This design was run with modified .lib files in place of the original ASAP7 PDK's. Gate delays, capacitances and power were changed (see the excerpt below), so these are not the results of the original ASAP7. The PDK's .lef, .gds and wire RC files are unchanged.

<file path="config.mk">
export PLATFORM = asap7
export DESIGN_NAME = spi_slave_gen
export DESIGN_NICKNAME = d
export VERILOG_FILES = /design/src/rtl/spi_gen_pkg.sv /design/src/rtl/spi_tx_shifter.sv /design/src/rtl/spi_slave_gen.sv
export SDC_FILE = /design/constraint.sdc
export NUM_CORES = 1
export LEC_CHECK = 0
export BUFFER_PORTS_ARGS = -buffer_cell BUFx2_ASAP7_75t_R
export CORE_MARGIN = 1
export CORE_UTILIZATION = 35
export CORNER = TC
export DETAILED_ROUTE_END_ITERATION = 12
export PLACE_DENSITY = 0.66
export SYNTH_ARGS = -nofsm -noshare
export SYNTH_HDL_FRONTEND = slang
export SYNTH_SLANG_ARGS = --single-unit
export TC_NLDM_LIB_FILES = /design/modified/asap7sc7p5t_AO_RVT_TT_nldm_211120.lib /design/modified/asap7sc7p5t_INVBUF_RVT_TT_nldm_220122.lib /design/modified/asap7sc7p5t_OA_RVT_TT_nldm_211120.lib /design/modified/asap7sc7p5t_SIMPLE_RVT_TT_nldm_211120.lib /design/modified/asap7sc7p5t_SEQ_RVT_TT_nldm_220123.lib
</file>
<file path="constraint.sdc">
# times in ps, capacitances in fF
create_clock -name clk -period 270 [get_ports clk]
set_clock_uncertainty 15 [all_clocks]
set_input_delay 54 -clock clk [delete_from_list [all_inputs] [get_ports clk]]
set_output_delay 54 -clock clk [all_outputs]
set_load 1 [all_outputs]
</file>
<file path="src/rtl/spi_gen_pkg.sv">
// Shared types for the SPI slave: FSM state encoding, command codes and a
// helper that identifies the bit-receiving states.
package spi_gen_pkg;

    typedef enum logic [2:0] {
        ST_IDLE,
        ST_CHK_CMD,
        ST_WRITE,
        ST_READ_ADD,
        ST_READ_DATA
    } spi_state_t;

    localparam logic [1:0] CMD_WR_ADDR = 2'b00;
    localparam logic [1:0] CMD_WR_DATA = 2'b01;
    localparam logic [1:0] CMD_RD_ADDR = 2'b10;
    localparam logic [1:0] CMD_RD_DATA = 2'b11;

    function automatic logic is_shift_state(input spi_state_t s);
        return (s == ST_WRITE) || (s == ST_READ_ADD) || (s == ST_READ_DATA);
    endfunction

endpackage

</file>
<file path="src/rtl/spi_tx_shifter.sv">
// Read-response shifter: load_i stores a payload, go_i starts shifting it out
// MSB first; done_o stays high until clr_i once all DATA_W bits have gone.
module spi_tx_shifter #(
    parameter int DATA_W = 8
) (
    input  logic              clk,
    input  logic              rst_n,
    input  logic              clr_i,
    input  logic              load_i,
    input  logic              go_i,
    input  logic [DATA_W-1:0] data_i,
    output logic              miso_o,
    output logic              done_o
);

    localparam int CNT_W = $clog2(DATA_W + 1);
    localparam logic [CNT_W-1:0] LAST_BIT = CNT_W'(DATA_W - 1);

    logic [DATA_W-1:0] sh_q;
    logic [CNT_W-1:0]  cnt_q;
    logic              active_q;
    logic              done_q;

    always_ff @(posedge clk or negedge rst_n) begin
        if (!rst_n) begin
            cnt_q    <= '0;
            active_q <= 1'b0;
            done_q   <= 1'b0;
        end else if (clr_i) begin
            cnt_q    <= '0;
            active_q <= 1'b0;
            done_q   <= 1'b0;
        end else if (go_i && !active_q && !done_q) begin
            cnt_q    <= '0;
            active_q <= 1'b1;
        end else if (active_q) begin
            if (cnt_q == LAST_BIT) begin
                active_q <= 1'b0;
                done_q   <= 1'b1;
            end else begin
                cnt_q <= cnt_q + 1'b1;
            end
        end
    end

    // Payload register carries no reset; miso is gated by active_q instead.
    always_ff @(posedge clk) begin
        if (active_q) begin
            sh_q <= {sh_q[DATA_W-2:0], 1'b0};
        end else if (load_i) begin
            sh_q <= data_i;
        end
    end

    assign miso_o = active_q & sh_q[DATA_W-1];
    assign done_o = done_q;

endmodule

</file>
<file path="src/rtl/spi_slave_gen.sv">
// SPI slave: direction bit plus FRAME_W-bit receive, read response via
// spi_tx_shifter. Define SPI_SLAVE_FRAME_ERR_EN to add the frame_err output.
module spi_slave_gen
    import spi_gen_pkg::*;
#(
    parameter  int DATA_W  = 8,
    localparam int FRAME_W = DATA_W + 2
) (
    input  logic               clk,
    input  logic               rst_n,
    input  logic               ss_n,
    input  logic               mosi,
    output logic               miso,
    output logic [FRAME_W-1:0] rx_data,
    output logic               rx_valid,
    input  logic [DATA_W-1:0]  tx_data,
    input  logic               tx_valid,
    output logic               busy
`ifdef SPI_SLAVE_FRAME_ERR_EN
    ,
    output logic               frame_err
`endif
);

    localparam int CNT_W = $clog2(FRAME_W + 1);
    localparam logic [CNT_W-1:0] FRAME_CNT = CNT_W'(FRAME_W);

    spi_state_t         state_q;
    logic [CNT_W-1:0]   bit_cnt_q;
    logic               rd_pend_q;
    logic [FRAME_W-1:0] rx_data_q;
    logic               rx_valid_q;
    logic               tx_latched_q;

    logic rx_done;
    logic tx_awaited;
    logic sh_load;
    logic sh_go;
    logic sh_clr;
    logic sh_done;

    assign rx_done    = (bit_cnt_q == FRAME_CNT);
    assign tx_awaited = (state_q == ST_READ_DATA) && !ss_n;
    // First tx_valid of the frame is taken; early ones wait for rx_done to start.
    assign sh_load    = tx_awaited && !tx_latched_q && tx_valid;
    assign sh_go      = tx_awaited && rx_done && !sh_done && (tx_latched_q || tx_valid);
    assign sh_clr     = ss_n || (state_q == ST_IDLE);

    always_ff @(posedge clk or negedge rst_n) begin
        if (!rst_n) begin
            state_q      <= ST_IDLE;
            bit_cnt_q    <= '0;
            rd_pend_q    <= 1'b0;
            rx_data_q    <= '0;
            rx_valid_q   <= 1'b0;
            tx_latched_q <= 1'b0;
        end else begin
            rx_valid_q <= 1'b0;
            if (ss_n) begin
                state_q      <= ST_IDLE;
                bit_cnt_q    <= '0;
                tx_latched_q <= 1'b0;
            end else begin
                case (state_q)
                    ST_IDLE: begin
                        state_q      <= ST_CHK_CMD;
                        bit_cnt_q    <= '0;
                        tx_latched_q <= 1'b0;
                    end
                    ST_CHK_CMD: begin
                        if (!mosi) begin
                            state_q <= ST_WRITE;
                        end else if (!rd_pend_q) begin
                            state_q   <= ST_READ_ADD;
                            rd_pend_q <= 1'b1;
                        end else begin
                            state_q   <= ST_READ_DATA;
                            rd_pend_q <= 1'b0;
                        end
                    end
                    ST_WRITE, ST_READ_ADD, ST_READ_DATA: begin
                        if (!rx_done) begin
                            rx_data_q  <= {rx_data_q[FRAME_W-2:0], mosi};
                            bit_cnt_q  <= bit_cnt_q + 1'b1;
                            rx_valid_q <= (bit_cnt_q == FRAME_CNT - 1'b1);
                        end
                        if (sh_load) begin
                            tx_latched_q <= 1'b1;
                        end
                    end
                    default: state_q <= ST_IDLE;
                endcase
            end
        end
    end

    spi_tx_shifter #(
        .DATA_W (DATA_W)
    ) u_tx_shifter (
        .clk    (clk),
        .rst_n  (rst_n),
        .clr_i  (sh_clr),
        .load_i (sh_load),
        .go_i   (sh_go),
        .data_i (tx_data),
        .miso_o (miso),
        .done_o (sh_done)
    );

`ifdef SPI_SLAVE_FRAME_ERR_EN
    logic frame_err_q;

    always_ff @(posedge clk or negedge rst_n) begin
        if (!rst_n) begin
            frame_err_q <= 1'b0;
        end else begin
            frame_err_q <= ss_n && is_shift_state(state_q)
                           && (!rx_done || (tx_latched_q && !sh_done));
        end
    end

    assign frame_err = frame_err_q;
`endif

    assign rx_data  = rx_data_q;
    assign rx_valid = rx_valid_q;
    assign busy     = (state_q != ST_IDLE);

endmodule

</file>
<file path="asap7_excerpts/config.mk">
# Some lines of asap7/config.mk
# The design's config.mk overrides what is set with ?=.
export DONT_USE_CELLS          = *x1p*_ASAP7* *xp*_ASAP7*
export DONT_USE_CELLS          += SDF* ICG*
export IO_PLACER_H             ?= M4
export IO_PLACER_V             ?= M5
export MIN_ROUTING_LAYER       ?= M2
export MIN_CLK_ROUTING_LAYER   ?= M4
export MAX_ROUTING_LAYER       ?= M7
</file>
<file path="asap7_excerpts/tech.lef">
# Some lines of asap7/lef/asap7_tech_1x_201209.lef
LAYER M1
  TYPE ROUTING ;
  DIRECTION VERTICAL ;
  PITCH 0.036 ;
  WIDTH 0.018 ;
END M1
LAYER M2
  TYPE ROUTING ;
  DIRECTION HORIZONTAL ;
  WIDTH 0.018 ;
  PITCH 0.045 0.036 ;
END M2
LAYER M3
  TYPE ROUTING ;
  DIRECTION VERTICAL ;
  PITCH 0.036 ;
  WIDTH 0.018 ;
END M3
LAYER M4
  TYPE ROUTING ;
  DIRECTION HORIZONTAL ;
  PITCH 0.048 ;
  WIDTH 0.024 ;
END M4
LAYER M5
  TYPE ROUTING ;
  DIRECTION VERTICAL ;
  PITCH 0.048 ;
  WIDTH 0.024 ;
END M5
LAYER M6
  TYPE ROUTING ;
  DIRECTION HORIZONTAL ;
  PITCH 0.064 ;
  WIDTH 0.032 ;
END M6
LAYER M7
  TYPE ROUTING ;
  DIRECTION VERTICAL ;
  PITCH 0.064 ;
  WIDTH 0.032 ;
  TYPE ROUTING ;
  DIRECTION VERTICAL ;
END M7
# Some lines of asap7/lef/asap7sc7p5t_28_R_1x_220121a.lef
SITE asap7sc7p5t
  CLASS CORE ;
  SIZE 0.054 BY 0.270 ;
END asap7sc7p5t
</file>
<file path="asap7_excerpts/setRC.tcl">
# Some lines of asap7/setRC.tcl
# Resistance in kohm and capacitance in fF, per um of wire. Final timing uses extracted values instead.
set_layer_rc -layer M2 -resistance 4.62311E-02 -capacitance 1.84542E-01
set_layer_rc -layer M3 -resistance 3.63251E-02 -capacitance 1.53955E-01
set_layer_rc -layer M4 -resistance 2.03083E-02 -capacitance 1.89434E-01
set_layer_rc -layer M5 -resistance 1.93005E-02 -capacitance 1.71593E-01
set_layer_rc -layer M6 -resistance 1.18619E-02 -capacitance 1.76146E-01
set_layer_rc -layer M7 -resistance 1.25311E-02 -capacitance 1.47030E-01
set_wire_rc -signal -resistance 3.23151E-02 -capacitance 1.73323E-01
set_wire_rc -clock -resistance 5.13971E-02 -capacitance 1.44549E-01
</file>
<file path="asap7_excerpts/modified/cells.lib">
/* Modified .lib (not the original ASAP7 values) */
/* An excerpt, not the whole library; the values are the modified ones that the flow read. It holds,
   for a selection of cell families, the type with the most total area after synthesis (run 1). It
   also covers part of the worst setup path after synthesis (run 1). Delay tables are given for some
   arcs of that path, cut to the rows and columns near its slews and loads. Where several tables fit
   an arc's edges, the slowest sets its delay; tables that set no delay on this path are left out.
   The other tables are samples, cut to their first index points. Units and nominal conditions, the
   same in each file, are given once. Other cells, attributes and tables are omitted. */
/* /design/modified/asap7sc7p5t_AO_RVT_TT_nldm_211120.lib (modified) */
library (asap7sc7p5t_AO_RVT_TT_nldm_211120) {
  delay_model : table_lookup;
  capacitive_load_unit (1,ff);
  leakage_power_unit : "1pW";
  time_unit : "1ps";
  voltage_unit : "1V";
  nom_voltage : 0.7;
  lu_table_template (delay_template_7x7_x1) {
    variable_1 : input_net_transition;
    variable_2 : total_output_net_capacitance;
  }
  power_lut_template (power_template_7x7_x1) {
    variable_1 : input_transition_time;
    variable_2 : total_output_net_capacitance;
  }
  cell (AO21x1_ASAP7_75t_R) {
    area : 0.08748;
    pin (Y) {
      direction : output;
      function : "(A1 * A2) + (B)";
      timing () {
        related_pin : "A1";
        timing_sense : positive_unate;
        timing_type : combinational;
        cell_fall (delay_template_7x7_x1) {
          index_1 ("20, 40");
          index_2 ("0.72, 1.44, 2.88");
          values ( \
            "29.8013, 33.4978, 39.9295", \
            "36.5019, 40.3243, 46.8434" \
          );
        }
      }
    }
    pin (A1) {
      direction : input;
      capacitance : 0.417019;
      rise_capacitance : 0.417019;
      fall_capacitance : 0.410609;
    }
    pin (A2) {
      direction : input;
      capacitance : 0.427515;
      rise_capacitance : 0.427515;
      fall_capacitance : 0.427207;
    }
    pin (B) {
      direction : input;
      capacitance : 0.428053;
      rise_capacitance : 0.423382;
      fall_capacitance : 0.428053;
    }
  }
  cell (AOI21x1_ASAP7_75t_R) {
    area : 0.11664;
    leakage_power () {
      value : 206.943;
    }
    pin (Y) {
      direction : output;
      function : "(!A1 * !B) + (!A2 * !B)";
      internal_power () {
        related_pin : "B";
        when : "(!A1 * !A2)";
        rise_power (power_template_7x7_x1) {
          index_1 ("5, 10");
          index_2 ("0.36, 0.72, 1.44");
          values ( \
            "0.276486, 0.280788, 0.286038", \
            "0.270224, 0.275575, 0.280416" \
          );
        }
      }
    }
    pin (A1) {
      direction : input;
      capacitance : 0.83439;
      rise_capacitance : 0.824122;
      fall_capacitance : 0.83439;
    }
    pin (A2) {
      direction : input;
      capacitance : 0.722467;
      rise_capacitance : 0.722467;
      fall_capacitance : 0.721849;
    }
    pin (B) {
      direction : input;
      capacitance : 0.850778;
      rise_capacitance : 0.850778;
      fall_capacitance : 0.8493;
    }
  }
}
/* /design/modified/asap7sc7p5t_INVBUF_RVT_TT_nldm_220122.lib (modified) */
library (asap7sc7p5t_INVBUF_RVT_TT_nldm_211120) {
  lu_table_template (delay_template_7x7_x1) {
    variable_1 : input_net_transition;
    variable_2 : total_output_net_capacitance;
  }
  cell (BUFx6f_ASAP7_75t_R) {
    area : 0.1458;
    leakage_power () {
      value : 609.815;
    }
    pin (Y) {
      direction : output;
      function : "A";
      timing () {
        related_pin : "A";
        timing_sense : positive_unate;
        timing_type : combinational;
        cell_fall (delay_template_7x7_x1) {
          index_1 ("10, 20, 40");
          index_2 ("2.88, 5.76, 11.52");
          values ( \
            "23.3453, 26.3158, 31.2888", \
            "28.0637, 30.9921, 35.9656", \
            "36.0013, 39.075, 44.2213" \
          );
        }
      }
    }
    pin (A) {
      direction : input;
      capacitance : 0.962296;
      rise_capacitance : 0.961352;
      fall_capacitance : 0.962296;
    }
  }
  cell (INVx1_ASAP7_75t_R) {
    area : 0.04374;
    leakage_power () {
      value : 87.4815;
    }
    pin (Y) {
      direction : output;
      function : "!A";
      timing () {
        related_pin : "A";
        timing_sense : negative_unate;
        timing_type : combinational;
        cell_rise (delay_template_7x7_x1) {
          index_1 ("5, 10, 20");
          index_2 ("0.72, 1.44, 2.88");
          values ( \
            "7.45972, 10.6286, 16.8215", \
            "9.39531, 12.5452, 18.6979", \
            "12.5207, 16.4901, 22.8578" \
          );
        }
      }
    }
    pin (A) {
      direction : input;
      capacitance : 0.533138;
      rise_capacitance : 0.533138;
      fall_capacitance : 0.532896;
    }
  }
}
/* /design/modified/asap7sc7p5t_OA_RVT_TT_nldm_211120.lib (modified) */
library (asap7sc7p5t_OA_RVT_TT_nldm_211120) {
  lu_table_template (delay_template_7x7_x1) {
    variable_1 : input_net_transition;
    variable_2 : total_output_net_capacitance;
  }
  power_lut_template (power_template_7x7_x1) {
    variable_1 : input_transition_time;
    variable_2 : total_output_net_capacitance;
  }
  cell (OA21x2_ASAP7_75t_R) {
    area : 0.10206;
    leakage_power () {
      value : 200.939;
    }
    pin (Y) {
      direction : output;
      function : "(A1 * B) + (A2 * B)";
      timing () {
        related_pin : "B";
        timing_sense : positive_unate;
        timing_type : combinational;
        when : "(A1 * !A2)";
        cell_rise (delay_template_7x7_x1) {
          index_1 ("10, 20");
          index_2 ("1.44, 2.88");
          values ( \
            "29.3678, 34.0731", \
            "32.2975, 36.9952" \
          );
        }
      }
      internal_power () {
        related_pin : "B";
        when : "(!A1 * A2)";
        rise_power (power_template_7x7_x1) {
          index_1 ("5, 10, 20");
          index_2 ("1.44, 2.88, 5.76");
          values ( \
            "0.180214, 0.188922, 0.197758", \
            "0.176372, 0.184818, 0.193879", \
            "0.17203, 0.17594, 0.185782" \
          );
        }
      }
    }
    pin (A1) {
      direction : input;
      capacitance : 0.449294;
      rise_capacitance : 0.443187;
      fall_capacitance : 0.449294;
    }
    pin (A2) {
      direction : input;
      capacitance : 0.473762;
      rise_capacitance : 0.472978;
      fall_capacitance : 0.473762;
    }
    pin (B) {
      direction : input;
      capacitance : 0.46385;
      rise_capacitance : 0.46385;
      fall_capacitance : 0.45774;
    }
  }
}
/* /design/modified/asap7sc7p5t_SIMPLE_RVT_TT_nldm_211120.lib (modified) */
library (asap7sc7p5t_SIMPLE_RVT_TT_nldm_211120) {
  lu_table_template (delay_template_7x7_x1) {
    variable_1 : input_net_transition;
    variable_2 : total_output_net_capacitance;
  }
  cell (AND3x1_ASAP7_75t_R) {
    area : 0.08748;
    leakage_power () {
      value : 99.7524;
    }
    pin (Y) {
      direction : output;
      function : "(A * B * C)";
      timing () {
        related_pin : "A";
        timing_sense : positive_unate;
        timing_type : combinational;
        cell_rise (delay_template_7x7_x1) {
          index_1 ("5, 10");
          index_2 ("0.72, 1.44");
          values ( \
            "27.8171, 32.6207", \
            "29.4627, 34.3264" \
          );
        }
      }
    }
    pin (A) {
      direction : input;
      capacitance : 0.501292;
      rise_capacitance : 0.500737;
      fall_capacitance : 0.501292;
    }
    pin (B) {
      direction : input;
      capacitance : 0.470063;
      rise_capacitance : 0.470063;
      fall_capacitance : 0.459936;
    }
    pin (C) {
      direction : input;
      capacitance : 0.469446;
      rise_capacitance : 0.469446;
      fall_capacitance : 0.458385;
    }
  }
  cell (NAND2x1_ASAP7_75t_R) {
    area : 0.08748;
    leakage_power () {
      value : 93.0602;
    }
    pin (Y) {
      direction : output;
      function : "(!A) + (!B)";
      timing () {
        related_pin : "B";
        timing_sense : negative_unate;
        timing_type : combinational;
        cell_rise (delay_template_7x7_x1) {
          index_1 ("10, 20, 40");
          index_2 ("0.72, 1.44");
          values ( \
            "10.0604, 13.0369", \
            "13.1753, 16.6121", \
            "17.5981, 22.2872" \
          );
        }
      }
    }
    pin (A) {
      direction : input;
      capacitance : 0.772343;
      rise_capacitance : 0.772343;
      fall_capacitance : 0.744097;
    }
    pin (B) {
      direction : input;
      capacitance : 0.772458;
      rise_capacitance : 0.771298;
      fall_capacitance : 0.772458;
    }
  }
  cell (NAND2x2_ASAP7_75t_R) {
    area : 0.1458;
    pin (Y) {
      direction : output;
      function : "(!A) + (!B)";
      timing () {
        related_pin : "A";
        timing_sense : negative_unate;
        timing_type : combinational;
        cell_fall (delay_template_7x7_x1) {
          index_1 ("5, 10, 20, 40");
          index_2 ("1.44, 2.88");
          values ( \
            "7.36784, 9.46182", \
            "8.67144, 10.7879", \
            "10.4188, 12.904", \
            "12.9397, 16.0203" \
          );
        }
      }
    }
    pin (A) {
      direction : input;
      capacitance : 1.4992;
      rise_capacitance : 1.4992;
      fall_capacitance : 1.44108;
    }
    pin (B) {
      direction : input;
      capacitance : 1.59083;
      rise_capacitance : 1.58975;
      fall_capacitance : 1.59083;
    }
  }
  cell (NOR2x1_ASAP7_75t_R) {
    area : 0.08748;
    leakage_power () {
      value : 132.121;
    }
    pin (Y) {
      direction : output;
      function : "(!A * !B)";
      timing () {
        related_pin : "A";
        timing_sense : negative_unate;
        timing_type : combinational;
        cell_rise (delay_template_7x7_x1) {
          index_1 ("5, 10");
          index_2 ("0.72, 1.44, 2.88");
          values ( \
            "10.5406, 13.727, 20.0043", \
            "12.2483, 15.4599, 21.7698" \
          );
        }
      }
    }
    pin (A) {
      direction : input;
      capacitance : 0.811102;
      rise_capacitance : 0.780632;
      fall_capacitance : 0.811102;
    }
    pin (B) {
      direction : input;
      capacitance : 0.823916;
      rise_capacitance : 0.823916;
      fall_capacitance : 0.821915;
    }
  }
  cell (OR2x2_ASAP7_75t_R) {
    area : 0.08748;
    leakage_power () {
      value : 207.257;
    }
    pin (Y) {
      direction : output;
      function : "(A) + (B)";
    }
    pin (A) {
      direction : input;
      capacitance : 0.445911;
      rise_capacitance : 0.436003;
      fall_capacitance : 0.445911;
    }
    pin (B) {
      direction : input;
      capacitance : 0.458272;
      rise_capacitance : 0.458272;
      fall_capacitance : 0.457212;
    }
  }
  cell (OR3x1_ASAP7_75t_R) {
    area : 0.08748;
    pin (Y) {
      direction : output;
      function : "(A) + (B) + (C)";
      timing () {
        related_pin : "C";
        timing_sense : positive_unate;
        timing_type : combinational;
        cell_fall (delay_template_7x7_x1) {
          index_1 ("5, 10");
          index_2 ("0.72, 1.44, 2.88");
          values ( \
            "29.079, 32.7971, 38.9764", \
            "30.237, 33.9776, 40.1658" \
          );
        }
      }
    }
    pin (A) {
      direction : input;
      capacitance : 0.520528;
      rise_capacitance : 0.520528;
      fall_capacitance : 0.518683;
    }
    pin (B) {
      direction : input;
      capacitance : 0.486695;
      rise_capacitance : 0.476734;
      fall_capacitance : 0.486695;
    }
    pin (C) {
      direction : input;
      capacitance : 0.486946;
      rise_capacitance : 0.476056;
      fall_capacitance : 0.486946;
    }
  }
  cell (TIEHIx1_ASAP7_75t_R) {
    area : 0.04374;
    leakage_power () {
      value : 0.903138;
    }
    pin (H) {
      direction : output;
      function : "1";
    }
  }
  cell (XNOR2x2_ASAP7_75t_R) {
    area : 0.16038;
    leakage_power () {
      value : 208.153;
    }
    pin (Y) {
      direction : output;
      function : "(A * B) + (!A * !B)";
      timing () {
        related_pin : "A";
        timing_sense : positive_unate;
        timing_type : combinational;
        when : "B";
        cell_rise (delay_template_7x7_x1) {
          index_1 ("5, 10, 20");
          index_2 ("1.44, 2.88, 5.76");
          values ( \
            "18.769, 21.9366, 27.3763", \
            "19.7586, 22.9258, 28.3665", \
            "21.6855, 24.8422, 30.2627" \
          );
        }
      }
    }
    pin (A) {
      direction : input;
      capacitance : 0.807304;
      rise_capacitance : 0.803766;
      fall_capacitance : 0.807304;
    }
    pin (B) {
      direction : input;
      capacitance : 0.780489;
      rise_capacitance : 0.780489;
      fall_capacitance : 0.693689;
    }
  }
}
/* /design/modified/asap7sc7p5t_SEQ_RVT_TT_nldm_220123.lib (modified) */
library (asap7sc7p5t_SEQ_RVT_TT_nldm_220123) {
  lu_table_template (delay_template_7x7) {
    variable_1 : input_net_transition;
    variable_2 : total_output_net_capacitance;
  }
  power_lut_template (passive_power_template_7x1) {
    variable_1 : input_transition_time;
  }
  cell (DFFASRHQNx1_ASAP7_75t_R) {
    area : 0.37908;
    leakage_power () {
      value : 504.971;
    }
    pin (QN) {
      direction : output;
      function : "IQN";
      timing () {
        related_pin : "CLK";
        timing_sense : non_unate;
        timing_type : rising_edge;
        cell_rise (delay_template_7x7) {
          index_1 ("5, 10, 20");
          index_2 ("0.72, 1.44");
          values ( \
            "47.1831, 51.9548", \
            "48.7698, 53.54", \
            "51.8568, 56.6428" \
          );
        }
      }
    }
    pin (CLK) {
      direction : input;
      capacitance : 0.398093;
      rise_capacitance : 0.398093;
      fall_capacitance : 0.396543;
      internal_power () {
        when : "(!D * !RESETN * !SETN * !QN)";
        rise_power (passive_power_template_7x1) {
          index_1 ("5, 10");
          values ( \
            "0.307066, 0.303724" \
          );
        }
      }
    }
    pin (D) {
      direction : input;
      capacitance : 0.483044;
      rise_capacitance : 0.483044;
      fall_capacitance : 0.480529;
    }
    pin (RESETN) {
      direction : input;
      capacitance : 0.636219;
      rise_capacitance : 0.636219;
      fall_capacitance : 0.634099;
    }
    pin (SETN) {
      direction : input;
      capacitance : 0.928327;
      rise_capacitance : 0.926426;
      fall_capacitance : 0.928327;
    }
    ff (IQN,IQNN) {
      clear : "!SETN";
      clocked_on : "CLK";
      next_state : "!D";
      preset : "!RESETN";
    }
  }
}
</file>
Results with the modified .lib:
* Yosys cells after proc, flatten, opt, wreduce, memory -nomap -nowiden
Cells that the tools add are included.
** Word-level totals
- Bits of input ports :: 13
- Output and inout bits :: 13
- Bits in registers :: 34
** Operators by class
- Reduce and logical (&&, ||, !) cells :: 28
- $add $sub $neg :: 2
- Bitwise gates (word level) :: 3
- Equality and inequality tests :: 12
- Muxes and demuxes :: 28
** Operator list (count)
- 4-bit two-way mux :: 6
- 8-bit two-way mux :: 2
- 1-bit two-way mux :: 14
- 3-bit two-way mux :: 3
- 3-bit case mux with 3 select lines :: 1
- 3-bit AND reduction :: 3
- 3-bit nonzero test :: 3
- 4-bit by 1-bit adder with 4-bit output (second input constant) :: 2
- 4-bit equality test (second input constant) :: 2
- 1-bit logical AND :: 8
- 4-bit case mux with 2 select lines :: 1
- 3-bit by 2-bit equality test with 1-bit output (second input constant) :: 2
- 3-bit inequality test (second input constant) :: 2
- 2-bit AND reduction :: 3
- 2-bit nonzero test :: 3
- 4-bit by 3-bit equality test with 1-bit output (second input constant) :: 1
- 1-bit logical NOT :: 4
- 2-bit inequality test (second input constant) :: 2
- 3-bit by 1-bit equality test with 1-bit output (second input constant) :: 1
- 3-bit equality test (second input constant) :: 1
- 3-bit logical NOT :: 1
- 3-bit by 2-bit inequality test with 1-bit output (second input constant) :: 1
- 3-bit OR reduction :: 1
- 1-bit logical OR :: 2
- 3 further kinds :: 4

* Depth between registers and ports, before layout
Gate-level depths: netlist (run 1).
- Word-level depth :: 9
- Gate-level depth with buffers :: 8
- Mapped depth without buffers :: 5

* By module
From an unflattened synthesis (run 1), not the netlist that was laid out.
** Second synthesis, totals
- Cell total of the unflattened synthesis :: 184
- Area total of the unflattened synthesis :: 26.069 um2
** Modules (own cells, without submodules)
- spi_slave_gen :: instances 1, cells each 113, area an instance 15.688 um2
- spi_tx_shifter :: instances 1, cells each 71, area an instance 10.381 um2

* Least setup slack after synthesis (run 1)
No wires, ideal clock.
- Path kind :: register -> register
- Start :: register state_q[0]
- End :: register rx_data_q[9] (netlist: rx_data[9])
- Arrival time :: 248.9 ps
- Setup time :: 18.0 ps
- Path slack :: -11.9 ps
- Required time :: 237.0 ps
- Buffers on the path :: 3
- Stages on the path, launching flop included :: 9
- Cells stage by stage :: DFFASRHQNx1 > BUFx6f > NAND2x2 > OR3x1 > AO21x1 > BUFx6f > BUFx6f > NAND2x1 > OA21x2
** On the way
- Cells in the longest elaborated chain, start to end :: 3
- Elaborated cells on any way between the ends :: 5
- Those cells by class :: eq/ne: 3; reduce/logical: 2
** RTL lines
- start, declared :: RTL line spi_slave_gen.sv:28 : spi_state_t state_q;
- start signal, assigned :: RTL line spi_slave_gen.sv:51 : state_q <= ST_IDLE;
- start signal, assigned :: RTL line spi_slave_gen.sv:60 : state_q <= ST_IDLE;
- start signal, assigned :: RTL line spi_slave_gen.sv:66 : state_q <= ST_CHK_CMD;
- 3-bit equality test / 3-bit by 2-bit equality test with 1-bit output (equally long branches) :: RTL line spi_slave_gen.sv:64 : case (state_q)
- 3-bit OR reduction (*) :: RTL line spi_slave_gen.sv:64
- 3-bit AND reduction (no line) (*)
- end signal, assigned :: RTL line spi_slave_gen.sv:83 : rx_data_q <= {rx_data_q[FRAME_W-2:0], mosi};
- end, declared :: RTL line spi_slave_gen.sv:31 : logic [FRAME_W-1:0] rx_data_q;
Mark *: on every way between the ends. The rest lies on a longest branch, timed or not.
A chain may end at the register's enable or synchronous reset.

* Worst setup path after layout (run 1)
- Start :: register state_q[1]
- End :: output busy
** On the way
- Cells in the longest elaborated chain, start to end :: 1
** RTL lines
- 3-bit nonzero test :: RTL line spi_slave_gen.sv:127 : assign busy = (state_q != ST_IDLE);
- end, declared :: RTL line spi_slave_gen.sv:18 : output logic busy
No other way between the ends.

* Cells and area after synthesis (run 1), for the excerpt's cell types
** Cells by type
- DFFASRHQNx1 :: count 26, total area 9.856 um2
- OA21x2 :: count 13, total area 1.327 um2
- AOI21x1 :: count 10, total area 1.166 um2
- BUFx6f :: count 8, total area 1.166 um2
- NAND2x1 :: count 12, total area 1.050 um2
- INVx1 :: count 23, total area 1.006 um2
- OR2x2 :: count 10, total area 0.875 um2
- AO21x1 :: count 7, total area 0.612 um2
- AND3x1 :: count 6, total area 0.525 um2
- OR3x1 :: count 6, total area 0.525 um2
- XNOR2x2 :: count 3, total area 0.481 um2
- NOR2x1 :: count 5, total area 0.437 um2
- NAND2x2 :: count 1, total area 0.146 um2
- TIEHIx1 :: count 1, total area 0.044 um2
- types not in the excerpt (15) :: count 44, total area 6.532 um2
- all cells :: count 175, total area 25.748 um2

* Worst setup path after synthesis (run 1), arc by arc
No wires, ideal clock.
** Start of the path
- Path kind :: register -> register
- Clock arrival at the launching flip-flop :: 0.0 ps
** Arc by arc
- DFFASRHQNx1 :: arc CLK to QN, transitions rise to rise, input transition 0.0 ps, load capacitance 0.96 fF, arc delay 47.2 ps
- BUFx6f :: arc A to Y, transitions rise to rise, input transition 19.8 ps, load capacitance 4.75 fF, arc delay 28.0 ps
- NAND2x2 :: arc A to Y, transitions rise to fall, input transition 15.2 ps, load capacitance 0.94 fF, arc delay 8.8 ps
- OR3x1 :: arc C to Y, transitions fall to fall, input transition 9.0 ps, load capacitance 1.99 fF, arc delay 36.1 ps
- AO21x1 :: arc A1 to Y, transitions fall to fall, input transition 21.2 ps, load capacitance 0.96 fF, arc delay 31.4 ps
- BUFx6f :: arc A to Y, transitions fall to fall, input transition 14.1 ps, load capacitance 7.98 fF, arc delay 30.2 ps
- BUFx6f :: arc A to Y, transitions fall to fall, input transition 18.2 ps, load capacitance 5.04 fF, arc delay 29.4 ps
- NAND2x1 :: arc B to Y, transitions fall to rise, input transition 13.9 ps, load capacitance 0.46 fF, arc delay 10.2 ps
- OA21x2 :: arc B to Y, transitions rise to rise, input transition 14.7 ps, load capacitance 0.48 fF, arc delay 27.6 ps
** End of the path
- Arrival time :: 248.9 ps
- Required time :: 237.0 ps
- Path slack :: -11.9 ps

Results with the modified .lib:
==> flow_summary.rst, run 1 <==
.. list-table::
   :header-rows: 1

   * - Metric
     - Value
   * - Gr ovfl total
     - 0
   * - Combined area of the multi-input logic cells
     - between 10 and 15 um^2
   * - Post-synthesis async set-or-reset flop share
     - 0.765
   * - Maximum buffer depth of the clock tree
     - 2
   * - Maximum resistive drop on vdd
     - 4450 uV
   * - Number of different library cells in the post-synthesis netlist
     - 29
   * - Clock Tree Root
     - BUFx2_ASAP7_75t_R
   * - Final Net Count
     - 262
   * - Avg Vias per Cell
     - around 5.4
   * - Proportion of power drawn by flip-flops and latches
     - 0.419
   * - Critical path class
     - register to output pin
   * - Yosys warnings
     - 1
   * - First-pass GRT wire length
     - 689 um
   * - Routed via count
     - around 1.7k
   * - Boundary Pins
     - 26
   * - Worst slew slack as a fraction of its limit
     - 0.586
   * - Post-route ant nets
     - 0
   * - Detailed router's first-iteration violation count
     - between 40 and 50
   * - Fraction of final layout cells sized beyond drive strength 1
     - 0.452
   * - Netlist area before placement
     - ~26 um^2
   * - Antenna cells
     - 0
   * - Post-route worst setup slack
     - -23.7 ps
   * - Largest net degree at the start of global routing
     - 27
   * - Final Hold Vio Count
     - 0
   * - Top_reg_cell synth
     - DFFASRHQNx1_ASAP7_75t_R
   * - Critical Path Source Type
     - register
   * - Post-DP HPWL
     - roughly 300 um
   * - Worst Setup Slack post-DPL
     - -9.27 ps
   * - Clk pin slew, worst setup/hold paths
     - roughly 37 ps
   * - Max-slew violation count
     - 0
   * - Horizontal extent of the die
     - between 10 and 15 um
   * - Max-cap check violation count
     - 0
   * - Total iterations of the first detailed-routing run
     - 3
   * - Number of remaining DRC errors
     - 0
   * - Number of cell rows
     - 31
   * - Flops & latches, synth
     - 34
   * - Total die area
     - around 110 um^2
   * - Max Fclk
     - approximately 3400 MHz
   * - Fill cells
     - ~400
   * - Result of the run
     - finished with violations
   * - Comb pwr share
     - 0.405
   * - Post-synthesis cell count
     - between 150 and 200
   * - Clock tree from TritonCTS
     - built
   * - Violated checks
     - negative setup slack
   * - Total routed wirelength
     - 416 um
   * - Portion of the post-synthesis area used by sequential elements
     - 0.473
   * - Area overhead of the layout relative to synthesis
     - 28.1%
   * - Net switching share of the total power
     - 0.255
   * - Net switching power
     - around 0.00015 W
   * - Final period util
     - 1.09
   * - Worst min-delay path category
     - primary input to register
   * - Final weighted congestion in routability-driven placement
     - 0.524
   * - Combined global-route utilization of all metal layers
     - 0.0479
   * - Power per Cell Area
     - about 18000 nW/um^2
   * - Clock H-tree levels
     - 2
   * - Setup repair after global routing missed its margin
     - yes
   * - Internal power of the cells
     - roughly 0.00043 W
   * - CP arrival
     - between 200 and 250 ps
   * - Post-DR wirelength/cell
     - 1.33 um
   * - Core footprint
     - 71.4 um^2
   * - Effective utilization at floorplan
     - 0.361
   * - Vias in the first global route
     - approximately 1.6k
   * - Clock power share
     - 0.176
   * - Number of setup violations in the final report
     - 19
   * - Vertical die dimension
     - ~11 um
   * - Kind of capture point of the worst setup path
     - output pin
   * - Number of buffers created by CTS
     - 5
   * - Avg Inst Size Synth
     - 0.147 um^2
   * - Count of clock tree sinks
     - 34
   * - Insertion delay to the later sink of the worst-skew pair
     - about 65 ps
   * - Register area
     - about 12 um^2
   * - Post-Route Setup TNS
     - -171 ps
   * - Required time worst endpoint
     - between 200 and 250 ps
   * - Worst-path maximum fanout
     - 2
   * - Cell leakage power
     - between 40 and 50 nW
   * - Final min period
     - 294 ps
   * - Count of buffers inserted at the top-level ports
     - 25
   * - Transition time at the pin with the least slew margin
     - between 100 and 150 ps
   * - Top library cells by usage in the layout, fill and taps aside
     - BUFx2_ASAP7_75t_R (30), DFFASRHQNx1_ASAP7_75t_R (26), TIEHIx1_ASAP7_75t_R (26), BUFx3_ASAP7_75t_R (23), INVx1_ASAP7_75t_R (21)
   * - Most common library cell in the layout ignoring fill and taps
     - BUFx2_ASAP7_75t_R
-- worst max-delay path, stage by stage, from the launching register on --
cell and delay (ps):
DFFASRHQNx1_ASAP7_75t_R 64, BUFx6f_ASAP7_75t_R 30, AND3x4_ASAP7_75t_R 36, INVx2_ASAP7_75t_R 9
BUFx6f_ASAP7_75t_R 19
-- flip-flops by register name (all words and copies together), names as in the netlist, 3 cells and up --
name	cells
u_tx_shifter.cnt_q	4
rx_data	10
state_q	3
u_tx_shifter.sh_q	8
bit_cnt_q	4
-- area by class of cell --
| type | count | share of cell area |
|---|---|---|
| sequential | 34 | 0.370 |
| multi-input combinational | 103 | 0.339 |
| timing repair buffer | 55 | 0.147 |
| tap | 62 | 0.0548 |
| tie | 26 | 0.0345 |
| inverter | 24 | 0.0332 |
| clock buffer | 8 | 0.0217 |
-- metrics by stage --
stage / instances / power [W] / hold WS [ps] / util / cell area, um^2
CTS: 309 / 0.000581 / 1.72 / 0.456 / 32.6
detailed placement: 292 / 0.000452 / 34.6 / 0.430 / 30.7
finish: 312 / 0.000582 / 3.36 / 0.462 / 33.0
global route: 312 / 0.000602 / 0.835 / 0.462 / 33.0
floorplan: 200 / 0.000415 / 19.5 / - / 27.0
global placement: 292 / 0.000450 / 33.9 / 0.430 / 30.7
-- cell usage after synthesis (3+ instances only) --
cell                      n  area, um^2
DFFASRHQNx1_ASAP7_75t_R  26        9.86
INVx1_ASAP7_75t_R        23        1.01
OA21x2_ASAP7_75t_R       13        1.33
NAND2x1_ASAP7_75t_R      12        1.05
AOI21x1_ASAP7_75t_R      10        1.17
OR2x2_ASAP7_75t_R        10       0.875
BUFx6f_ASAP7_75t_R        8        1.17
DFFHQNx1_ASAP7_75t_R      8        2.33
AO21x1_ASAP7_75t_R        7       0.612
AOI22x1_ASAP7_75t_R       7        1.02
AND3x1_ASAP7_75t_R        6       0.525
OR3x1_ASAP7_75t_R         6       0.525
AND2x2_ASAP7_75t_R        5       0.437
BUFx2_ASAP7_75t_R         5       0.365
NOR2x1_ASAP7_75t_R        5       0.437
OA211x2_ASAP7_75t_R       4       0.467
XNOR2x2_ASAP7_75t_R       3       0.481
-- logic make-up (layout without fill, tap and decap cells) --
kind of cell	after synthesis	count (layout)	synth area share
flip-flops	34	34	0.473
other	1	26	0.00170
buffers and inverters	37	87	0.101
AND/OR/NAND/NOR	56	56	0.212
XOR/XNOR	4	4	0.0249
AO/OA/AOI/OAI	43	43	0.187
-- power groups by stage --
stage	Sequential (W)	Clock [W]	Combinational, W
2_1_floorplan	0.000247	0	0.000168
3_3_place_gp	0.000251	0	0.000198
3_5_place_dp	0.000252	0	0.000200
4_1_cts	0.000243	0.000104	0.000234
5_1_grt	0.000246	0.000108	0.000247
6_report	0.000244	0.000102	0.000236
-- path summary, 6_finish.rpt --
| path | from | to | slack, ps | cells past startpoint |
|---|---|---|---|---|
| max reg2reg | state_q[2] | u_tx_shifter.sh_q[5] | -17 | 7 |
| min in group asynchronous | rst_n | rx_data[5] | 17 | 2 |
| min | tx_data[3] | u_tx_shifter.sh_q[3] | 3 | 3 |
| max in group asynchronous | rst_n | u_tx_shifter.cnt_q[3] | 190 | 2 |
| max | state_q[1] | busy | -24 | 4 |
| min reg2reg | u_tx_shifter.sh_q[4] | u_tx_shifter.sh_q[5] | 30 | 1 |
-- routing by layer --
layer | track usage | wire length [um] | share of wire | vias up
M1 | - | - | - | 692
M2 | 0.0994 | 163 | 0.39 | 928
M3 | 0.0964 | 209 | 0.50 | 58
M4 | 0.0168 | 24 | 0.058 | 21
M5 | 0.0209 | 19 | 0.046 | 0
M6 | 0 | 0 | 0 | 0
M7 | 0 | 0 | 0 | -
-- what timing repair did --
action / 4_1_cts / 5_1_grt
hold buffers: 1 / 1
setup buffers: 6 / 2
setup endpoints to repair: 8 / 25
hold endpoints to repair: 9 / 1
cloned: 2 / 0
pin swaps: 2 / 0
resized for setup: 10 / 5
Note: power is estimated with default switching activity, not from simulation.
==> run 2, diff against run 1 <==
--- a/config.mk
+++ b/config.mk
@@ -5,11 +5,12 @@
 export SDC_FILE = /design/constraint.sdc
 export NUM_CORES = 1
 export LEC_CHECK = 0
-export BUFFER_PORTS_ARGS = -buffer_cell BUFx2_ASAP7_75t_R
+export BUFFER_PORTS_ARGS = -buffer_cell BUFx3_ASAP7_75t_R
 export CORE_MARGIN = 1
 export CORE_UTILIZATION = 35
 export CORNER = TC
 export DETAILED_ROUTE_END_ITERATION = 12
+export MAX_ROUTING_LAYER = M5
 export PLACE_DENSITY = 0.66
 export SYNTH_ARGS = -nofsm -noshare
 export SYNTH_HDL_FRONTEND = slang
Results with the modified .lib:
==> run 2 against run 1 <==
Net effect: the run still ends with negative setup slack unresolved; clock power decreased by 17%; critical path depth increased by 3; non-clock buffer count decreased by 1; register-to-register slack got worse by 4 ps; cell count decreased by 0.64%; global-route usage increased by 1.3 points; die area unchanged; count of clock-buffer cells in the layout decreased by 1; combinational power increased by 4%; setup slack improved by 2.8 ps; highest routed layer unchanged.
==> flow_summary.rst, run 2 (synthesis gave the netlist of run 1 again) <==
.. list-table::
   :header-rows: 1

   * - Metric
     - Value
   * - Result of the run
     - finished with violations
   * - Violated checks
     - negative setup slack
   * - Maximum single-stage delay on the critical path
     - 64 ps (about the same)
   * - Max-cap check violation count
     - 0 (unchanged)
   * - Buffers & Inverters on Critical Path
     - 3 (unchanged)
   * - Critical Path Source Type
     - register
   * - Power per Cell Area
     - 17400 nW/um^2 (-1.3%)
   * - Worst reg2reg endpoint
     - u_tx_shifter.sh_q[1]
   * - Core footprint
     - 71.4 um^2 (unchanged)
   * - Transition time at the pin with the least slew margin
     - 93.0 ps (-39.5 ps)
   * - Vertical die dimension
     - 10.6 um (unchanged)
   * - Slowest CP cell
     - DFFASRHQNx1_ASAP7_75t_R
   * - Routed via count
     - 1701 (+0.12%)
   * - Total iterations of the first detailed-routing run
     - 3 (unchanged)
   * - Worst reg2reg path depth
     - 7 (unchanged)
   * - Termination of the worst setup path
     - u_tx_shifter.sh_q[1]
   * - Final Net Count
     - 261 (-0.38%)
   * - Post-layout total power
     - 0.000574 W (-1.4%)
   * - Total routed wirelength
     - 410 um (-1.4%)
   * - Post-route worst setup slack
     - -20.9 ps (+2.80 ps)
   * - Post-DR wirelength/cell
     - 1.32 um (-0.81%)
   * - Horizontal extent of the die
     - 10.6 um (unchanged)
   * - Most common library cell in the layout ignoring fill and taps
     - BUFx3_ASAP7_75t_R
   * - Maximum resistive drop on vdd
     - 4480 uV (+0.73%)
   * - Number of remaining DRC errors
     - 0 (unchanged)
   * - Worst slew slack as a fraction of its limit
     - 0.710 (+0.123)
   * - Boundary Pins
     - 26 (unchanged)
   * - Final min period
     - 291 ps (-2.80 ps)
   * - Worst Setup Slack post-DPL
     - -3.74 ps (+5.53 ps)
   * - First-pass GRT wire length
     - 677 um (-1.7%)
   * - Fill cells
     - 383 (-3.0%)
   * - Launch point of the critical path
     - state_q[2]
   * - Antenna cells
     - 0 (unchanged)
   * - Worst-path maximum fanout
     - 8 (+6)
   * - Reg2reg start
     - state_q[2]
   * - Required time worst endpoint
     - 304 ps (+103 ps)
   * - Avg Vias per Cell
     - 5.49 (+0.76%)
   * - Clock H-tree levels
     - 2 (unchanged)
   * - Post-route ant nets
     - 0 (unchanged)
   * - Total die area
     - 112 um^2 (unchanged)
   * - Post-DP HPWL
     - 298 um (-0.80%)
   * - Worst-path cell chain
     - BUFx3 -> INVx2 -> AND4x2 -> AND3x4 -> BUFx6f -> AOI21x1 -> AOI22x1
   * - Effective utilization at floorplan
     - 0.361 (unchanged)
   * - Clock tree from TritonCTS
     - built
   * - Max-slew violation count
     - 0 (unchanged)
   * - Vias in the first global route
     - 1603 (-2.4%)
   * - Worst min-delay path category
     - primary input to async pin
   * - Gr ovfl total
     - 0 (unchanged)
   * - CP arrival
     - 324 ps (+100 ps)
   * - Detailed router's first-iteration violation count
     - 31 (-37%)
   * - Fraction of final layout cells sized beyond drive strength 1
     - 0.435 (-0.0165)
   * - Family of cells with the greatest summed delay on the critical path
     - simple AND/OR/NAND/NOR gates
   * - Critical path class
     - register to register
   * - Number of setup violations in the final report
     - 20 (+1)
   * - Kind of capture point of the worst setup path
     - register
   * - Cell leakage power
     - 40.3 nW (+0.46%)
   * - Number of cell rows
     - 31 (unchanged)
   * - Setup repair after global routing missed its margin
     - yes
   * - Largest net degree at the start of global routing
     - 27 (unchanged)
   * - Count of buffers inserted at the top-level ports
     - 25 (unchanged)
   * - Maximum buffer depth of the clock tree
     - 2 (unchanged)
   * - Stages on the worst setup path
     - 7 (+3)
   * - Clock Tree Root
     - BUFx2_ASAP7_75t_R
   * - Final Hold Vio Count
     - 0 (unchanged)
   * - Combined global-route utilization of all metal layers
     - 0.0605 (+0.0126)
   * - Final weighted congestion in routability-driven placement
     - 0.557 (+6.4%)
   * - Top library cells by usage in the layout, fill and taps aside
     - BUFx3_ASAP7_75t_R (43), DFFASRHQNx1_ASAP7_75t_R (26), TIEHIx1_ASAP7_75t_R (26), INVx1_ASAP7_75t_R (22), OA21x2_ASAP7_75t_R (13)
   * - Area overhead of the layout relative to synthesis
     - 28.0% (about the same)
   * - Clk pin slew, worst setup/hold paths
     - 38 ps (about the same)
   * - Max Fclk
     - 3440 MHz (+0.96%)
   * - R2R Setup Slk
     - -21 ps (-4 ps)
   * - Insertion delay to the later sink of the worst-skew pair
     - 65 ps (about the same)
   * - Number of buffers created by CTS
     - 5 (unchanged)
   * - Max reg flops
     - 10 (unchanged)
   * - Final period util
     - 1.08 (-0.0104)
   * - Count of clock tree sinks
     - 34 (unchanged)
-- run 2: stage by stage --
stage	cells	setup TNS, ps	util	cell area (um^2)	hold slack (ps)
6_report	310	-204	0.461	33.0	3.67
5_1_grt	310	-354	0.461	33.0	1.08
4_1_cts	307	-190	0.458	32.7	0.891
3_5_place_dp	290	-24.8	0.432	30.9	34.6
3_3_place_gp	290	-7.01	0.432	30.9	33.8
2_1_floorplan	200	-41.3	-	27.0	19.5
-- run 2: power breakdown --
group / switching (W) / total [W] / leakage (nW) / internal (W)
logic: 0.0000792 / 0.000246 / 28.9 / 0.000166
clock network: 0.0000401 / 0.0000844 / 0.813 / 0.0000443
registers: 0.0000250 / 0.000244 / 10.6 / 0.000219
-- run 2: worst min path at each step --
| stage | startpoint | to | slack [ps] |
|---|---|---|---|
| after floorplan | rst_n | bit_cnt_q[0] | 20 |
| after global placement | u_tx_shifter.sh_q[3] | u_tx_shifter.sh_q[4] | 34 |
| after detailed placement | u_tx_shifter.sh_q[3] | u_tx_shifter.sh_q[4] | 35 |
| after CTS | tx_data[2] | u_tx_shifter.sh_q[2] | 0.9 |
| after global routing | tx_data[4] | u_tx_shifter.sh_q[4] | 1 |
| final | rst_n | rx_data[5] | 4 |
-- run 2: area by class of cell --
cell class | count | area (um^2) | share of cell area
inverters | 24 | 1.08 | 0.0327
clock buffers | 7 | 0.554 | 0.0168
flip-flops and latches | 34 | 12.2 | 0.370
repair buffers | 54 | 5.07 | 0.154
multi-input cells | 103 | 11.1 | 0.337
tie cells | 26 | 1.14 | 0.0345
well taps | 62 | 1.81 | 0.0549
-- run 2: routing by layer --
layer / global-route usage / vias to the layer above / wire (um)
M6: - / 0 / 0
M1: - / 689 / -
M4: 0.0157 / 22 / 20
M3: 0.0928 / 48 / 200
M5: 0.0236 / 0 / 23
M2: 0.0952 / 942 / 166
M7: - / - / 0
-- run 2: repair_timing --
| item | 4_1_cts | 5_1_grt |
|---|---|---|
| endpoints found under the hold margin | 26 | 3 |
| setup buffers | 7 | 1 |
| pin swaps | 5 | 1 |
| gates cloned | 2 | 0 |
| resized for setup | 9 | 1 |
| hold buffers | 1 | 3 |
| endpoints found under the setup margin | 3 | 24 |
==> run 3, diff against run 2 <==
--- a/config.mk
+++ b/config.mk
@@ -5,13 +5,14 @@
 export SDC_FILE = /design/constraint.sdc
 export NUM_CORES = 1
 export LEC_CHECK = 0
-export BUFFER_PORTS_ARGS = -buffer_cell BUFx3_ASAP7_75t_R
+export CORE_ASPECT_RATIO = 0.8
 export CORE_MARGIN = 1
 export CORE_UTILIZATION = 35
 export CORNER = TC
 export DETAILED_ROUTE_END_ITERATION = 12
+export DONT_BUFFER_PORTS = 1
 export MAX_ROUTING_LAYER = M5
-export PLACE_DENSITY = 0.66
+export PLACE_DENSITY = 0.62
 export SYNTH_ARGS = -nofsm -noshare
 export SYNTH_HDL_FRONTEND = slang
 export SYNTH_SLANG_ARGS = --single-unit
Results with the modified .lib:
==> run 3 against run 2 <==
Net effect: the flow still finishes with violations (negative setup slack); register-to-register slack improved by 9 ps; clock power rose by 10%; cell count fell by 6.8%; critical endpoint is now u_tx_shifter.sh_q[5]; critical path depth fell by 1; global-route usage rose by 0.30 points; maximum frequency rose by 3.3%; sequential power barely moved; via count fell by 2.7%; combinational power fell by 19%; non-clock buffer count fell by 16; first-iteration DRC count fell by 13%; setup slack improved by 9.2 ps.
==> flow_summary.rst, run 3 (synthesis gave the netlist of run 1 again) <==
.. list-table::
   :header-rows: 1

   * - Metric
     - Value
   * - Result of the run
     - finished with violations
   * - Violated checks
     - negative setup slack
   * - Power per Cell Area
     - 17100 nW/um^2 (-1.6%)
   * - Clock tree from TritonCTS
     - built
   * - Worst Setup Slack post-DPL
     - 1.49 ps (+5.23 ps)
   * - M2 WL
     - 183 um (+10%)
   * - Post-DP HPWL
     - 292 um (-2.1%)
   * - Routed M3 length
     - 191 um (-4.5%)
   * - First-pass GRT wire length
     - 681 um (+0.59%)
   * - Post-route ant nets
     - 0 (unchanged)
   * - Internal power of the cells
     - 0.000393 W (-8.4%)
   * - Count of clock tree sinks
     - 34 (unchanged)
   * - Global Route M4 Usage
     - 0.0203 (+0.00462)
   * - Avg Vias per Cell
     - 5.73 (+4.4%)
   * - Number of buffers created by CTS
     - 5 (unchanged)
   * - Maximum resistive drop on vdd
     - 3150 uV (-30%)
   * - Max reg flops
     - 10 (unchanged)
   * - Effective utilization at floorplan
     - 0.356 (-0.00422)
   * - R2R Setup Slk
     - -12 ps (+9 ps)
   * - Final weighted congestion in routability-driven placement
     - 0.574 (+3.0%)
   * - Max Fclk
     - 3550 MHz (+3.3%)
   * - Boundary Pins
     - 26 (unchanged)
   * - Number of cell rows
     - 28 (-9.7%)
   * - Global-route track usage on M2
     - 0.114 (+0.0190)
   * - Insertion delay to the later sink of the worst-skew pair
     - 65 ps (about the same)
   * - Total iterations of the first detailed-routing run
     - 2 (-1)
   * - Clock Tree Root
     - BUFx2_ASAP7_75t_R
   * - Comb pwr share
     - 0.372 (-0.056)
   * - Max-slew violation count
     - 0 (unchanged)
   * - Detailed-routed wire length on M4
     - 27 um (+35%)
   * - Clock power share
     - 0.173 (+0.026)
   * - Max-cap check violation count
     - 0 (unchanged)
   * - Total routed wirelength
     - 420 um (+2.4%)
   * - Total die area
     - 112 um^2 (+0.18%)
   * - Kind of capture point of the worst setup path
     - register
   * - Cell leakage power
     - 36.3 nW (-9.9%)
   * - Reg2reg start
     - state_q[0]
   * - Proportion of power drawn by flip-flops and latches
     - 0.454 (+0.029)
   * - Maximum buffer depth of the clock tree
     - 2 (unchanged)
   * - Hold Startpoint
     - mosi
   * - Setup repair after global routing missed its margin
     - yes
   * - Largest net degree at the start of global routing
     - 27 (unchanged)
   * - Number of remaining DRC errors
     - 0 (unchanged)
   * - Transition time at the pin with the least slew margin
     - 133 ps (+40.3 ps)
   * - Routing usage on M3
     - 0.0857 (-0.00706)
   * - Post-DR wirelength/cell
     - 1.45 um (+9.9%)
   * - Required time worst endpoint
     - 305 ps (about the same)
   * - Net switching power
     - 0.000142 W (-1.4%)
   * - Launch point of the critical path
     - state_q[0]
   * - CP arrival
     - 316 ps (-8 ps)
   * - Fraction of final layout cells sized beyond drive strength 1
     - 0.399 (-0.0363)
   * - Final Hold Vio Count
     - 0 (unchanged)
   * - Detailed router's first-iteration violation count
     - 27 (-13%)
   * - Final min period
     - 282 ps (-9.21 ps)
   * - Antenna cells
     - 0 (unchanged)
   * - Gr ovfl total
     - 0 (unchanged)
   * - Worst min-delay path category
     - primary input to register
   * - Core footprint
     - 72.3 um^2 (+1.2%)
   * - Horizontal extent of the die
     - 11.6 um (+9.6%)
   * - Worst hold margin
     - 4.74 ps (+1.06 ps)
   * - Critical path class
     - register to register
   * - Post-route worst setup slack
     - -11.6 ps (+9.21 ps)
   * - Critical Path Source Type
     - register
   * - Count of buffers inserted at the top-level ports
     - 0 (-100%)
   * - Final period util
     - 1.04 (-0.0341)
   * - Combined global-route utilization of all metal layers
     - 0.0635 (+0.00300)
   * - Clk pin slew, worst setup/hold paths
     - 38 ps (about the same)
   * - Number of setup violations in the final report
     - 21 (+5.0%)
   * - Net switching share of the total power
     - 0.266 (+0.0141)
   * - Vias in the first global route
     - 1515 (-5.5%)
   * - Peak-usage layer in the global routing report
     - M2
   * - Final Net Count
     - 245 (-6.1%)
   * - Worst slew slack as a fraction of its limit
     - 0.584 (-0.126)
   * - Clock H-tree levels
     - 2 (unchanged)
   * - Top library cells by usage in the layout, fill and taps aside
     - DFFASRHQNx1_ASAP7_75t_R (26), TIEHIx1_ASAP7_75t_R (26), INVx1_ASAP7_75t_R (22), BUFx2_ASAP7_75t_R (21), BUFx3_ASAP7_75t_R (19)
   * - Area overhead of the layout relative to synthesis
     - 21.4%
   * - Routed via count
     - 1655 (-2.7%)
   * - Post-Route Setup TNS
     - -173 ps (+30.3 ps)
   * - Worst-path maximum fanout
     - 12 (+4)
   * - Vertical die dimension
     - 9.67 um (-8.6%)
   * - Post-layout total power
     - 0.000536 W (-6.6%)
-- run 3: cell types whose count changed in the layout (fill, tap and decap cells not counted) --
cell	change
INVx2_ASAP7_75t_R	+1
BUFx4_ASAP7_75t_R	+1
OR2x6_ASAP7_75t_R	+1
BUFx6f_ASAP7_75t_R	-5
BUFx3_ASAP7_75t_R	-24
OR2x2_ASAP7_75t_R	-1
BUFx12f_ASAP7_75t_R	+1
BUFx2_ASAP7_75t_R	+11
-- run 3: critical path: stages (launching register included) --
cell	delay (ps)
DFFASRHQNx1_ASAP7_75t_R	61
BUFx3_ASAP7_75t_R	31
AND4x2_ASAP7_75t_R	51
AND3x4_ASAP7_75t_R	43
BUFx12f_ASAP7_75t_R	29
AOI21x1_ASAP7_75t_R	13
AOI22x1_ASAP7_75t_R	20
-- run 3: power by group through the flow --
stage               Clock (W)  Combinational (W)  Sequential (W)
floorplan                   0           0.000168        0.000247
global placement            0           0.000162        0.000251
detailed placement          0           0.000163        0.000251
CTS                 0.0000947           0.000193        0.000243
global route        0.0000991           0.000209        0.000246
finish              0.0000929           0.000199        0.000243
-- run 3: repair_timing --
action                                  4_1_cts  5_1_grt
hold buffers                                 11        5
hold endpoints to repair                     41        6
pin swaps                                     3        0
resized for setup                             8        2
setup buffers                                 6        1
cloned                                        2        0
endpoints found under the setup margin        7       25
-- run 3: path summary, 6_finish.rpt --
path | endpoint | cells past startpoint
max reg2reg | u_tx_shifter.sh_q[5] | 6
min in group asynchronous | u_tx_shifter.cnt_q[2] | 2
min | rx_data[0] | 2
max | u_tx_shifter.sh_q[5] | 6
max in group asynchronous | rx_valid | 2
min reg2reg | u_tx_shifter.sh_q[7] | 1
-- run 3: metrics by stage --
stage	instance area (um^2)	utilization	std cells
2_1_floorplan	27.0	-	200
3_3_place_gp	28.2	0.390	256
3_5_place_dp	28.2	0.390	256
4_1_cts	30.7	0.425	283
5_1_grt	31.3	0.433	289
6_report	31.3	0.433	289
-- run 3: per-layer routing --
layer / share of wire / up-vias
M1: - / 658
M6: 0 / 0
M3: 0.45 / 63
M4: 0.064 / 21
M7: 0 / -
M5: 0.040 / 0
M2: 0.44 / 913
-- run 3: area by class of cell --
| cell class | count | area [um^2] |
|---|---|---|
| clock buffers | 7 | 0.583 |
| clock inverters | 1 | 0.0583 |
| fillers | 358 | 41.0 |
| inverters | 24 | 1.08 |
| multi-input cells | 103 | 11.2 |
| flip-flops and latches | 34 | 12.2 |
| well taps | 56 | 1.63 |
| tie cells | 26 | 1.14 |
| repair buffers | 38 | 3.38 |
